[config.mk]
export PLATFORM = asap7
export DESIGN_NAME = fetch_pc_unit
export DESIGN_NICKNAME = d
export VERILOG_FILES = /design/src/rtl/fetch_pc_unit.sv
export SDC_FILE = /design/constraint.sdc
export NUM_CORES = 1
export LEC_CHECK = 0
export BUFFER_PORTS_ARGS = -buffer_cell BUFx2_ASAP7_75t_R
export CORE_UTILIZATION = 38
export CORNER = BC
export DETAILED_ROUTE_END_ITERATION = 6
export GPL_TIMING_DRIVEN = 0
export HOLD_SLACK_MARGIN = 8.0
export PLACE_DENSITY = 0.72
export SLEW_MARGIN = 40
export SYNTH_ARGS = -nofsm -noshare
export SYNTH_HDL_FRONTEND = slang
export SYNTH_SLANG_ARGS = --single-unit
[constraint.sdc]
# times in ps, capacitances in fF
create_clock -name clk -period 310 [get_ports clk]
set_input_delay 0 -clock clk [delete_from_list [all_inputs] [get_ports clk]]
set_output_delay 0 -clock clk [all_outputs]
set_load 2 [all_outputs]
[src/rtl/fetch_pc_unit.sv]
// Instruction-fetch stage: owns the PC, drives the synchronous icache read port,
// holds the fetched word across stalls and squashes the slot in which a redirect lands.
module fetch_pc_unit #(
  parameter logic [31:0] RESET_PC = 32'h0000_2000,
  parameter logic [31:0] NOP_INST = 32'h0000_0013
) (
  input  logic        clk,
  input  logic        reset_n,
  input  logic        stall,
  input  logic        redirect_valid,
  input  logic [31:0] redirect_pc,
  output logic        icache_re,
  output logic [31:0] icache_addr,
  input  logic [31:0] icache_dout,
  output logic [31:0] d_inst,
  output logic [31:0] d_pc,
  output logic        d_valid
);

  typedef enum logic [1:0] {
    BOOT,
    RUN,
    HOLD
  } state_e;

  state_e      state_q, state_d;
  logic [31:0] pc_q, pc_d;
  logic [31:0] hold_q, hold_d;
  logic        pend_valid_q, pend_valid_d;
  logic [31:0] pend_pc_q, pend_pc_d;
  logic [31:0] redir_tgt;
  logic [31:0] next_pc;
  logic        apply_redirect;

  always_comb begin
    redir_tgt      = redirect_pc & ~32'h0000_0003;
    apply_redirect = (state_q != BOOT) && !stall && (redirect_valid || pend_valid_q);

    if (state_q == BOOT)               next_pc = RESET_PC;
    else if (redirect_valid && !stall) next_pc = redir_tgt;
    else if (pend_valid_q && !stall)   next_pc = pend_pc_q;
    else if (stall)                    next_pc = pc_q;
    else                               next_pc = pc_q + 32'd4;

    pc_d = stall ? pc_q : next_pc;

    // Newest redirect seen during a stall wins; any unstalled cycle either applies or has nothing queued.
    pend_valid_d = pend_valid_q;
    pend_pc_d    = pend_pc_q;
    if (state_q != BOOT) begin
      if (stall && redirect_valid) begin
        pend_valid_d = 1'b1;
        pend_pc_d    = redir_tgt;
      end else if (!stall) begin
        pend_valid_d = 1'b0;
      end
    end

    state_d = state_q;
    hold_d  = hold_q;
    case (state_q)
      BOOT: if (!stall) state_d = RUN;
      RUN: begin
        if (stall) begin
          hold_d  = icache_dout;
          state_d = HOLD;
        end
      end
      HOLD:    if (!stall) state_d = RUN;
      default: state_d = BOOT;
    endcase
  end

  always_comb begin
    d_inst  = NOP_INST;
    d_pc    = RESET_PC;
    d_valid = 1'b0;
    case (state_q)
      RUN: begin
        d_inst  = icache_dout;
        d_pc    = pc_q;
        d_valid = 1'b1;
      end
      HOLD: begin
        d_inst  = hold_q;
        d_pc    = pc_q;
        d_valid = 1'b1;
      end
      default: ;
    endcase
    if (apply_redirect) begin
      d_inst  = NOP_INST;
      d_valid = 1'b0;
    end
  end

  assign icache_re   = reset_n && !stall;
  assign icache_addr = next_pc;

  always_ff @(posedge clk or negedge reset_n) begin
    if (!reset_n) begin
      state_q      <= BOOT;
      pc_q         <= RESET_PC;
      hold_q       <= NOP_INST;
      pend_valid_q <= 1'b0;
      pend_pc_q    <= '0;
    end else begin
      state_q      <= state_d;
      pc_q         <= pc_d;
      hold_q       <= hold_d;
      pend_valid_q <= pend_valid_d;
      pend_pc_q    <= pend_pc_d;
    end
  end

endmodule
Word-level counts from Yosys, hierarchy flattened
Cells that the tools add are included.

Add/sub/neg operators: 1. Multiplexer cells: 14. Eq/ne operators: 5. Reduce and logical (&&, ||, !) cells: 16.

Operator list (count): $mux 32 (6); $pmux 32 s2 (1); $add 32x3->32 const B (1); $reduce_and 2->1 (4); $logic_and 1x1->1 (6); $mux 1 (4); $mux 2 (2); $ne 2x2->1 const B (2); $pmux 2 s2 (1); $reduce_or 2->1 (2); $eq 2x1->1 const B (1); $eq 2x2->1 const B (1); $logic_not 2->1 (1); $ne 2x1->1 const B (1); $reduce_bool 2->1 (1); $logic_not 1->1 (1); $logic_or 1x1->1 (1).

Bits of input ports: 68. Word-level logic and storage cells: 41. Bits in registers: 97. Output and inout bits: 98.

Longest topological paths before layout
Gate-level depths: netlist of run 1.

Depth in word-level cells: 5. Mapped depth: 9.

Least setup slack after synthesis of run 1
Ideal clock, no wire load.

Path type: flip-flop to flip-flop. Start point: register pc_q[6]. End point: register pc_q[31]. Data required time: 304.3 ps. Cell stages (with the launch flop): 7. Path slack: 63.7 ps. Data arrival time: 240.6 ps. Period minus slack after synthesis: 246.3 ps. Cells stage by stage: DFFASRHQNx1 -> OR4x2 -> OR4x2 -> OR4x2 -> OR4x1 -> XNOR2x1 -> AO221x2.

Word-level cells in the longest chain between the ends: 5.

Ends and longest elaborated chain: from (decl) (line 27) `logic [31:0] pc_q, pc_d;`; from (signal assigned) (line 109) `pc_q <= pc_d;`; $add 32x3->32 (line 43) `else next_pc = pc_q + 32'd4;`; $mux 32 (line 42) `else if (stall) next_pc = pc_q;`; $mux 32 (line 41) `else if (pend_valid_q && !stall) next_pc = pend_pc_q;`; $mux 32 (line 40) `else if (redirect_valid && !stall) next_pc = redir_tgt;`; $mux 32 (line 39) `if (state_q == BOOT) next_pc = RESET_PC;`.

No other way between the ends. A chain may end at the register's enable or synchronous reset.

Final worst setup path of run 1
Start point: register pc_q[10]. End point: output port icache_addr[29].

Word-level cells in the longest chain between the ends: 5.

Ends and longest elaborated chain: $add 32x3->32 (line 43); $mux 32 (line 42); $mux 32 (line 41); $mux 32 (line 40); $mux 32 (line 39); to (decl) (line 13) `output logic [31:0] icache_addr,`.

No other way between the ends.

==> results.md, run 1 <==
- Reg power frac: 36.1%
- CTS H-tree lvls: 3
- Crit path from: pc_q[10]
- Synth-to-Final Area Change: 45.3%
- Sw frac: 37.7%
- Critical Path End Type: output pin
- Fin. max-slew vios: 0
- Max Cap Viol: 0
- Worst Hold Class: primary input to flip-flop
- 1st-iter DRT viols: 131
- Compound-cell area share of the yosys netlist: between 20% and 30%
- Average wire per standard cell: between 2 and 2.5 µm
- NumNets Final: about 1,300
- IO Pins: 166
- Worst path required time: 310 ps
- Yosys top cell area share: 38.8%
- GPL Wtd Cong: approximately 0.6
- Asr flop ratio synth: between 90% and 100%
- Die ar.: about 320 µm²
- Yosys warns: 1
- GRT overflow: 0
- Port Buf Inserts: 163
- Root buffer cell: BUFx4
- Most common cell in the netlist: DFFASRHQNx1
- Clock-pin slew on the worst setup and hold paths: approximately 24 ps
- Total Routed Length: about 3000 µm
- Final Skew: between 3 and 4 ps
- Die Span Y: 17.8 µm
- Top post-synthesis cells by count: DFFASRHQNx1 (97), NOR2x1 (96), AO21x1 (93)
- Synth unique cells: 39
- Leak: just over 70 nW
- DR vias: 9,237
- CP Launch Type: flip-flop
- Outcome: complete, no violations
- Total track usage: around 11%
- Core footprint: 246 µm²
- DRC: 0
- Hold Crit Start: redirect_pc[9]
- Crit path kind: flip-flop to output pin
- Vias in the first global route: between 8,000 and 9,000
- Die Wd: 17.8 µm
- Largest family of logic cells by synthesized area: compound AO/OA/AOI/OAI gates
- Clock tree from TritonCTS: done
- Final core occ: 55.9%
- Fin crit share: 99.1%
- Yosys reg bits: 97
- Post-route minimum period: 307 ps
- Clock power share: 16.4%
- Part of the power in combinational logic: between 40 and 50%
- Pwr per Cell Area: 11,400 nW/µm²
- Sequential area share after synthesis: 38.8%
- Initial Util: 38.5%
- N_diodes: 0
- Pre-antenna DRT Iters: 4
- First-pass GRT wire length: roughly 4400 µm
- F_max: 3.25 GHz
- Row count: 58
- RSZ-0062 raised after global routing: yes
- Largest net degree at the start of global routing: 45
- Final Hold Fails: 0
- Post-detail-place hpwl: 2000 µm
- Clock net sink count: 97
- Simple-Gate Fraction of Synth Area: 23.8%
- Final setup vio count: 0
- Critical Path AT: between 300 and 400 ps
- Post-synthesis xor/xnor area fraction: about 1.4%
- DRT antenna net count: 0
- Mapped Cells: about 720
- Worst VDD drop: 0.00352 V
- R2R setup slack: 51 ps
- Worst-Margin Slew: 76.1 ps
- Crit-path max FO: 7
- Post-Syn Area: 94.7 µm²
- Sw Pwr: 593 µW
- Clock Latency Late Sink: 51 ps
- Ranking of synthesized cells by area: DFFASRHQNx1 (39%), NOR2x1 (8.9%), AO21x1 (8.6%), AND2x2 (5.7%), AO22x1 (5.3%)
- Vias/cell: 6.60
- Adder-cell share of the synthesized area: 0%
- Yosys top cell by area: DFFASRHQNx1
- P_int: roughly 980 µW
- Synth Flop Type: DFFASRHQNx1
- Syn_area_per_cell: 0.131 µm²
- Setup TNS: 0 ps
- Fraction of layout instances using a drive strength above 1: 52.6%
- Max clock buf depth: 2
- Rel. slew slack: 76.2%
- Reg2reg start: pc_q[10]
- TritonCTS Buffers: 9
## area by class of cell
type                            count  area [µm²]
Fill cell                        1295         109
Multi-Input combinational cell    495        50.0
Sequential cell                    97        36.8
Timing Repair Buffer              453        33.9
Buffer                             65        5.07
Tie cell                           97        4.24
Tap cell                          116        3.38
Inverter                           62        2.71
Clock buffer                        9       0.919
Clock inverter                      6       0.539
## metrics by stage
step	hold WS, ps	cells	total power, mW	setup WS [ps]	area [µm²]
floorplan	-25.8	817	1.02	63.7	98.9
global route	7.62	1400	1.63	-3.62	138
finish	8.79	1400	1.57	2.71	138
CTS	-5.75	1350	1.55	0.112	134
detailed placement	9.01	1098	1.18	39.3	115
global placement	15.8	1096	1.17	40.1	114
## routing by layer
layer / global-route usage [%] / vias up / wire length (µm)
M1: - / 3488 / -
M2: 24.8 / 4879 / 994
M3: 22.9 / 783 / 1480
M4: 3.12 / 87 / 411
M5: 2.36 / 0 / 70
M6: 0 / 0 / 0
M7: 0 / - / 0
## layout by cell type (no fill, tap or decap), types with 2 or more instances in the layout
cell type	synthesis	final
BUFx4	0	10
OAI21x1	20	20
NAND2x1	22	22
OR3x4	2	2
AO31x2	3	3
OA21x2	21	21
OR3x2	3	3
OR4x1	10	10
OAI22x1	3	3
OA211x2	24	24
TIEHIx1	1	97
AO21x1	93	93
OR5x1	3	3
AND2x2	62	62
NOR2x1	96	96
INVx5	0	2
OA222x2	4	4
XOR2x2	2	2
AO221x1	6	6
AOI22x1	2	2
BUFx2	58	485
OR4x2	4	4
AO32x1	7	7
AO22x1	38	38
BUFx16f	0	2
AOI21x1	11	11
XNOR2x2	5	5
BUFx3	4	26
INVx4	0	3
OR3x1	27	27
AND3x1	11	11
INVx1	62	62
DFFASRHQNx1	97	97
BUFx6f	2	4
OR2x2	9	9
## worst paths after layout
| path | end | cells past startpoint |
|---|---|---|
| max in group asynchronous | hold_q[0] | 7 |
| worst max-delay path | icache_addr[29] | 8 |
| worst max register to register | pc_q[21] | 9 |
| worst min-delay path | pend_pc_q[9] | 6 |
| worst min register to register | pc_q[1] | 1 |
| min in group asynchronous | pc_q[8] | 6 |
## cell families (layout without fill, tap and decap cells)
family,count (synthesis),after routing
and+or+nand+nor,251,251
DFF,97,97
other,1,97
buffers and inverters,128,595
AOI/OAI and AO/OA,236,236
xor gates and xnor gates,8,8
## critical path: stages, from the launching register on
cell and delay [ps]:
DFFASRHQNx1 45, BUFx6f 17, OR4x2 33, OR4x2 34, OR4x2 37, OR3x1 25, AO221x1 23, OA211x2 26
BUFx3 14
## state kept, by name (all words and copies together), names as in the netlist
name and flops:
pend_pc_q 30, state_q 2, pc_q 32, hold_q 32
pend_valid_q 1
## power by group through the flow
stage                     clock (mW)  combinational (mW)  sequential (mW)
final                          0.259               0.746            0.568
after global routing           0.275               0.778            0.573
after CTS                      0.262               0.723            0.567
after detailed placement           0               0.597            0.579
after global placement             0               0.590            0.580
after floorplan                    0               0.449            0.571
## what timing repair did
item | CTS | global route
endpoints found under the hold margin | 185 | 38
hold buffers | 226 | 41
setup buffers | 11 | 10
setup endpoints to repair | 5 | 5
resized for setup | 3 | 2
pin swaps | 5 | 10
Power figures use the tool's default switching activity.
==> inputs of run 2 (changes only) <==
- CORE_MARGIN: default -> 0.75
- CORE_UTILIZATION: 38 -> 55
- PLACE_DENSITY: 0.72 -> 0.93
==> run 2 against run 1 <==
Wire length up 3.9%. Global-route usage increased by 5.7 points. Non-clock buffer count fell by 9. Setup slack worse by 4.2 ps. Sequential power up 0.7%. First-iteration DRC count up 99%. Largest power group unchanged. The flow now finishes with violations (negative setup slack). Die area decreased by 32%. Clock skew grew 0.45 ps. Power rose by 0.43%. Sequential cell count unchanged.
==> results.md, run 2 (synthesized netlist as in run 1, its figures left out) <==
- DR vias: 9,880 (+7.0%)
- Sw Pwr: 598 µW (+0.92%)
- Clock net sink count: 97 (unchanged)
- R2r endpoint: pc_q[21]
- Multi-input gate area: 50.0 µm² (unchanged)
- Crit-path cells: BUFx6f > OR4x1 > OR4x2 > OR4x2 > OR3x1 > AO221x1 > OA211x2 > BUFx2
- Reg2reg start: pc_q[2]
- Post-route minimum period: 311 ps (+4.18 ps)
- Final Skew: 4.38 ps (+0.453 ps)
- Fraction of layout instances using a drive strength above 1: 52.4% (-0.30 points)
- Post-DP Area: 114 µm² (-1.1%)
- DRT antenna net count: 0 (unchanged)
- Port Buf Inserts: 163 (unchanged)
- Fin crit share: 100% (+1.3 points)
- Max Cap Viol: 0 (unchanged)
- Die Wd: 14.6 µm (-18%)
- Final cell area excluding filler cells: 136 µm² (-1.1%)
- Worst Hold Class: primary input to flip-flop
- Row count: 48 (-17%)
- Outcome: finished with violations
- Worst VDD drop: 0.00353 V (+0.19%)
- CP max stage delay: 48 ps (+3 ps)
- Hold EP: pend_pc_q[14]
- RSZ-0062 raised after global routing: yes
- R2R setup slack: 47 ps (-4 ps)
- P_int: 982 µW (+0.13%)
- Largest net degree at the start of global routing: 82 (+82%)
- Die Span Y: 14.6 µm (-18%)
- Total Routed Length: 3070 µm (+3.9%)
- Vias/cell: 7.20 (+9.1%)
- CTS H-tree lvls: 3 (unchanged)
- 1st-iter DRT viols: 261 (+99%)
- DRC: 0 (unchanged)
- Critical Path End Type: output pin
- CP Launch Type: flip-flop
- Final setup vio count: 1 (+1)
- Vias in the first global route: 8,778 (+4.4%)
- Synth-to-Final Area Change: 43.6%
- Reg power frac: 36.2% (about the same)
- Fin. max-slew vios: 0 (unchanged)
- Max clock buf depth: 2 (unchanged)
- F_max: 3.21 GHz (-1.3%)
- Total power: 1.58 mW (+0.43%)
- Largest regs: hold_q: 32 flops, pc_q: 32 flops, pend_pc_q: 30 flops
- Post-detail-place hpwl: 1830 µm (-8.7%)
- Leak: 70.4 nW (-1.1%)
- Hold Crit Start: redirect_pc[14]
- M4 wire len: 528 µm (+28%)
- Pre-antenna DRT Iters: 4 (unchanged)
- Worst path required time: 310 ps (about the same)
- Crit-path most repeated cell: OR4x2
- Commonest non-fill, non-tap cells in the layout: BUFx2 (480), DFFASRHQNx1 (97), TIEHIx1 (97)
- Setup WS post-layout: -1.47 ps (-4.18 ps)
- Final Hold Fails: 0 (unchanged)
- M2 wire length: 843 µm (-15%)
- Wire length on M3: 1590 µm (+7.4%)
- Crit-path max FO: 4 (-3)
- Failing checks: negative setup slack
- Setup TNS: -1.47 ps (-1.47 ps)
- Initial Util: 55.9% (+17 points)
- Clock tree from TritonCTS: done
- Most common cell after layout, fill and taps aside: BUFx2
- Worst-Margin Slew: 109 ps (+33.2 ps)
- GPL Wtd Cong: 0.634 (+2.9%)
- TritonCTS Buffers: 9 (unchanged)
- Critical Path AT: 311 ps (+4 ps)
- Clock power share: 15.9% (-0.5 points)
- Pwr per Cell Area: 11,600 nW/µm² (+1.6%)
- Fillcell total: 714 (-45%)
- Rel. slew slack: 65.9% (-10 points)
- Crit path from: pc_q[2]
- Clock Latency Late Sink: 51 ps (about the same)
- Reg area: 36.8 µm² (unchanged)
- Crit path kind: flip-flop to output pin
- Sw frac: 37.9% (+0.19 points)
- IO Pins: 166 (unchanged)
- Die ar.: 214 µm² (-32%)
- Part of the power in combinational logic: 47.9% (+0.5 points)
- First-pass GRT wire length: 4450 µm (+1.0%)
- Hold path cells: 6 (unchanged)
- GRT overflow: 0 (unchanged)
- Core footprint: 169 µm² (-31%)
- Root buffer cell: BUFx4
- Average wire per standard cell: 2.24 µm (+6.0%)
- Clock-pin slew on the worst setup and hold paths: 22 ps (-2 ps)
- FF-to-FF path depth: 9 (unchanged)
- Total track usage: 16.7% (+5.7 points)
- N_diodes: 0 (unchanged)
- CP max stage cell: DFFASRHQNx1
- NumNets Final: 1,339 (-0.67%)
==> run 2: cell count changes in the layout (fill, tap and decap cells not counted) <==
| cell | previous run | this run |
|---|---|---|
| BUFx2 | 485 | 480 |
| BUFx3 | 26 | 23 |
| INVx3 | 1 | 4 |
| BUFx16f | 2 | 0 |
| INVx4 | 3 | 1 |
| INVx5 | 2 | 0 |
| BUFx4f | 0 | 1 |
| BUFx6f | 4 | 5 |
| BUFx8 | 0 | 1 |
==> run 2: cell type report <==
type                       instances  area share (%)
multi-input combinational        495            36.8
sequential                        97            27.0
timing repair buffer             444            24.2
buffer                            65            3.77
tie                               97            3.12
tap                               96            2.06
inverter                          62            1.99
clock buffer                      11           0.783
clock inverter                     5           0.279
==> run 2: repair_timing <==
action                                  in CTS  in global routing
hold buffers                               221                 38
pin swaps                                    4                  7
cloned                                       0                  0
hold endpoints to repair                   181                 38
endpoints found under the setup margin       5                  8
setup buffers                                9                 13
==> run 2: worst max path at each step <==
| stage | endpoint | cells after the start | slack [ps] |
|---|---|---|---|
| global route | icache_addr[29] | 8 | -7 |
| global placement | icache_addr[29] | 7 | 42 |
| detailed placement | icache_addr[29] | 7 | 39 |
| finish | icache_addr[29] | 8 | -1 |
| CTS | icache_addr[29] | 8 | 0.7 |
| floorplan | pc_q[31] | 6 | 64 |
==> run 2: stage by stage <==
step / cells / setup slack, ps / hold WS, ps / util, %
after global placement: 1076 / 41.6 / 16.0 / 67.0
after global routing: 1372 / -7.41 / 8.49 / 80.3
final: 1372 / -1.47 / 8.97 / 80.3
after detailed placement: 1076 / 39.4 / 15.9 / 67.1
after floorplan: 817 / 63.7 / -25.8 / -
after CTS: 1322 / 0.700 / -3.41 / 78.0
==> run 2: per-layer routing <==
metal,vias up,share of wire [%],GRT usage (%)
M7,-,0,0
M6,0,0,0
M5,2,3.6,4.31
M4,146,17,4.49
M3,1162,52,36.9
M2,5099,27,35.2
M1,3471,-,-
==> run 2: power groups by stage <==
stage | registers, mW | clock network [mW] | logic (mW)
3_5_place_dp | 0.581 | 0 | 0.589
3_3_place_gp | 0.579 | 0 | 0.582
5_1_grt | 0.575 | 0.263 | 0.780
4_1_cts | 0.568 | 0.249 | 0.710
2_1_floorplan | 0.571 | 0 | 0.449
6_report | 0.572 | 0.251 | 0.757
==> run 2: critical path: cells and delay by family (launching register included) <==
kind,cells,cell delay (ps)
simple gates,4,130
compound gates,2,49
flops,1,48
buf+inv,2,33
==> inputs of run 3 (changes only) <==
- BUFFER_PORTS_ARGS: -buffer_cell BUFx2_ASAP7_75t_R -> default
- DONT_BUFFER_PORTS: default -> 1
- PLACE_DENSITY: 0.93 -> 0.84
==> run 3 against run 2 <==
The run now ends clean. Clock power up 12%. Sequential share of layout area up 1.1 points. Design area down 4.0%. Utilization down 3.2 points. Via count down 4.1%.
==> results.md, run 3 (synthesized netlist as in run 1, its figures left out) <==
- Crit-path max FO: 6 (+2)
- Pre-antenna DRT Iters: 4 (unchanged)
- IO Pins: 166 (unchanged)
- NumNets Final: 1,265 (-5.5%)
- CTS H-tree lvls: 3 (unchanged)
- F_max: 3.30 GHz (+2.7%)
- Final Hold Fails: 0 (unchanged)
- Final setup vio count: 0 (-1)
- Clock power share: 17.6% (+1.7 points)
- Fillcell total: 785 (+9.9%)
- P_int: 998 µW (+1.7%)
- Initial Util: 55.9% (unchanged)
- Pwr per Cell Area: 12,300 nW/µm² (+5.5%)
- CP max stage delay: 56 ps (+8 ps)
- N_diodes: 0 (unchanged)
- Crit-path most repeated cell: OR4x2
- Post-route minimum period: 303 ps (-8.33 ps)
- Setup WS post-layout: 6.86 ps (+8.33 ps)
- Die ar.: 214 µm² (unchanged)
- Most common cell after layout, fill and taps aside: BUFx2
- First-pass GRT wire length: 3940 µm (-11%)
- Crit path kind: flip-flop to output pin
- Clock Latency Late Sink: 51 ps (about the same)
- CP max stage cell: DFFASRHQNx1
- Die Span Y: 14.6 µm (unchanged)
- Fin. max-slew vios: 0 (unchanged)
- Worst path required time: 310 ps (about the same)
- Worst VDD drop: 0.00361 V (+2.2%)
- Pre-CTS setup slack: 49.5 ps (+10.0 ps)
- Sw frac: 37.6% (-0.27 points)
- Clock tree from TritonCTS: done
- Post-detail-place hpwl: 1770 µm (-3.3%)
- Crit path max-delay family: simple AND/OR/NAND/NOR gates
- Critical Path AT: 303 ps (-8 ps)
- Placed cells: 913 (-15%)
- Clock net sink count: 97 (unchanged)
- DRC: 0 (unchanged)
- WHS: 9.12 ps (+0.149 ps)
- Largest regs: hold_q: 32 flops, pc_q: 32 flops, pend_pc_q: 30 flops
- DR vias: 9,476 (-4.1%)
- Part of the power in combinational logic: 46.5% (-1.4 points)
- Core footprint: 169 µm² (unchanged)
- Synth-to-Final Area Change: 37.8%
- Outcome: complete, no violations
- Crit-path cells: OR4x2 > OR4x2 > OR4x2 > OR3x1 > AO221x1 > OA211x2
- M4 wire len: 521 µm (-1.3%)
- GPL Wtd Cong: 0.622 (-1.9%)
- Row count: 48 (unchanged)
- GRT overflow: 0 (unchanged)
- Reg power frac: 35.8% (-0.4 points)
- Clock-pin slew on the worst setup and hold paths: 23 ps (about the same)
- Vias/cell: 7.30 (+1.4%)
- Leak: 65.0 nW (-7.6%)
- Largest net degree at the start of global routing: 98 (+20%)
- Total track usage: 14.8% (-1.9 points)
- CP Launch Type: flip-flop
- 1st-iter DRT viols: 230 (-12%)
- Rel. slew slack: 30.8% (-35 points)
- Wire length on M3: 1550 µm (-2.5%)
- RSZ-0062 raised after global routing: no
- Total power: 1.60 mW (+1.2%)
- Critical Path End Type: output pin
- DRT antenna net count: 0 (unchanged)
- Die Wd: 14.6 µm (unchanged)
- Max clock buf depth: 2 (unchanged)
- Final Skew: 4.46 ps (+0.0848 ps)
- Root buffer cell: BUFx4
- Fin crit share: 97.8% (-2.7 points)
- Worst Hold Class: primary input to flip-flop
- M2 wire length: 847 µm (+0.47%)
- Sw Pwr: 601 µW (+0.48%)
- Worst-Margin Slew: 221 ps (+112 ps)
- Vias in the first global route: 7,538 (-14%)
- Commonest non-fill, non-tap cells in the layout: BUFx2 (424), DFFASRHQNx1 (97), TIEHIx1 (97)
- TritonCTS Buffers: 9 (unchanged)
- Layout Cells excl Fill: 1,298 (-5.4%)
- Average wire per standard cell: 2.33 µm (+3.9%)
- Setup TNS: 0 ps (+1.47 ps)
- Total Routed Length: 3020 µm (-1.7%)
- Max Cap Viol: 0 (unchanged)
- Fraction of layout instances using a drive strength above 1: 49.4% (-2.9 points)
- Buffers & Inverters on Critical Path: 0 (-2)
- Port Buf Inserts: 0 (-100%)
## run 3: changes by cell type in the layout (fill, tap and decap cells not counted), moves of 3 or more
cell    change
INVx3       -3
BUFx6f      -3
INVx5       +3
BUFx2      -56
BUFx3      -17
## run 3: metal layers
layer / vias up / part of all wire [%] / track usage, %
M1: 3322 / - / -
M2: 4968 / 28 / 32.5
M3: 1061 / 51 / 31.2
M4: 121 / 17 / 5.03
M5: 2 / 3.2 / 3.51
M6: 2 / 0 / 0
M7: - / 0.099 / 0
## run 3: path summary, 6_finish.rpt
check | from | end | slack (ps) | cells after the start
hold / removal | redirect_pc[6] | pend_pc_q[6] | 9 | 6
min in group asynchronous | reset_n | hold_q[23] | 16 | 6
hold reg to reg | pc_q[1] | pc_q[1] | 44 | 1
max in group asynchronous | reset_n | hold_q[4] | 192 | 6
setup reg to reg | pc_q[5] | pc_q[16] | 36 | 8
setup / recovery | pc_q[5] | icache_addr[29] | 7 | 6
## run 3: worst register-to-register path, stage delays in order, from the launching register on
cell and delay [ps]:
DFFASRHQNx1 56, OR4x2 45, OR4x2 36, BUFx3 19, OR3x4 35, AOI22x1 11
OA222x2 32, AO21x1 15, BUFx2 12
## run 3: stage by stage
step,cell area [µm²],utilization [%]
after floorplan,98.9,-
after global placement,102,60.0
after detailed placement,102,60.0
after CTS,118,69.4
after global routing,130,77.0
final,130,77.0
## run 3: what timing repair did
item,in CTS,in global routing
setup buffers,2,0
hold buffers,190,177
setup endpoints to repair,2,0
hold endpoints to repair,190,74
## run 3: area by class of cell
class,instances,area [µm²],area share [%]
Clock buffer,11,1.22,0.939
Sequential cell,97,36.8,28.2
Multi-Input combinational cell,495,50.0,38.3
Clock inverter,5,0.467,0.358
Tie cell,97,4.24,3.25
Buffer,66,5.10,3.91
Timing Repair Buffer,369,27.1,20.8
Inverter,62,2.71,2.08
Tap cell,96,2.80,2.15
## run 3: power by group through the flow
| stage | clock network, mW | registers [mW] | logic, mW |
|---|---|---|---|
| final | 0.282 | 0.573 | 0.744 |
| after global routing | 0.294 | 0.576 | 0.769 |
| after CTS | 0.281 | 0.568 | 0.623 |
| after detailed placement | 0 | 0.580 | 0.499 |
| after global placement | 0 | 0.578 | 0.495 |
| after floorplan | 0 | 0.571 | 0.449 |
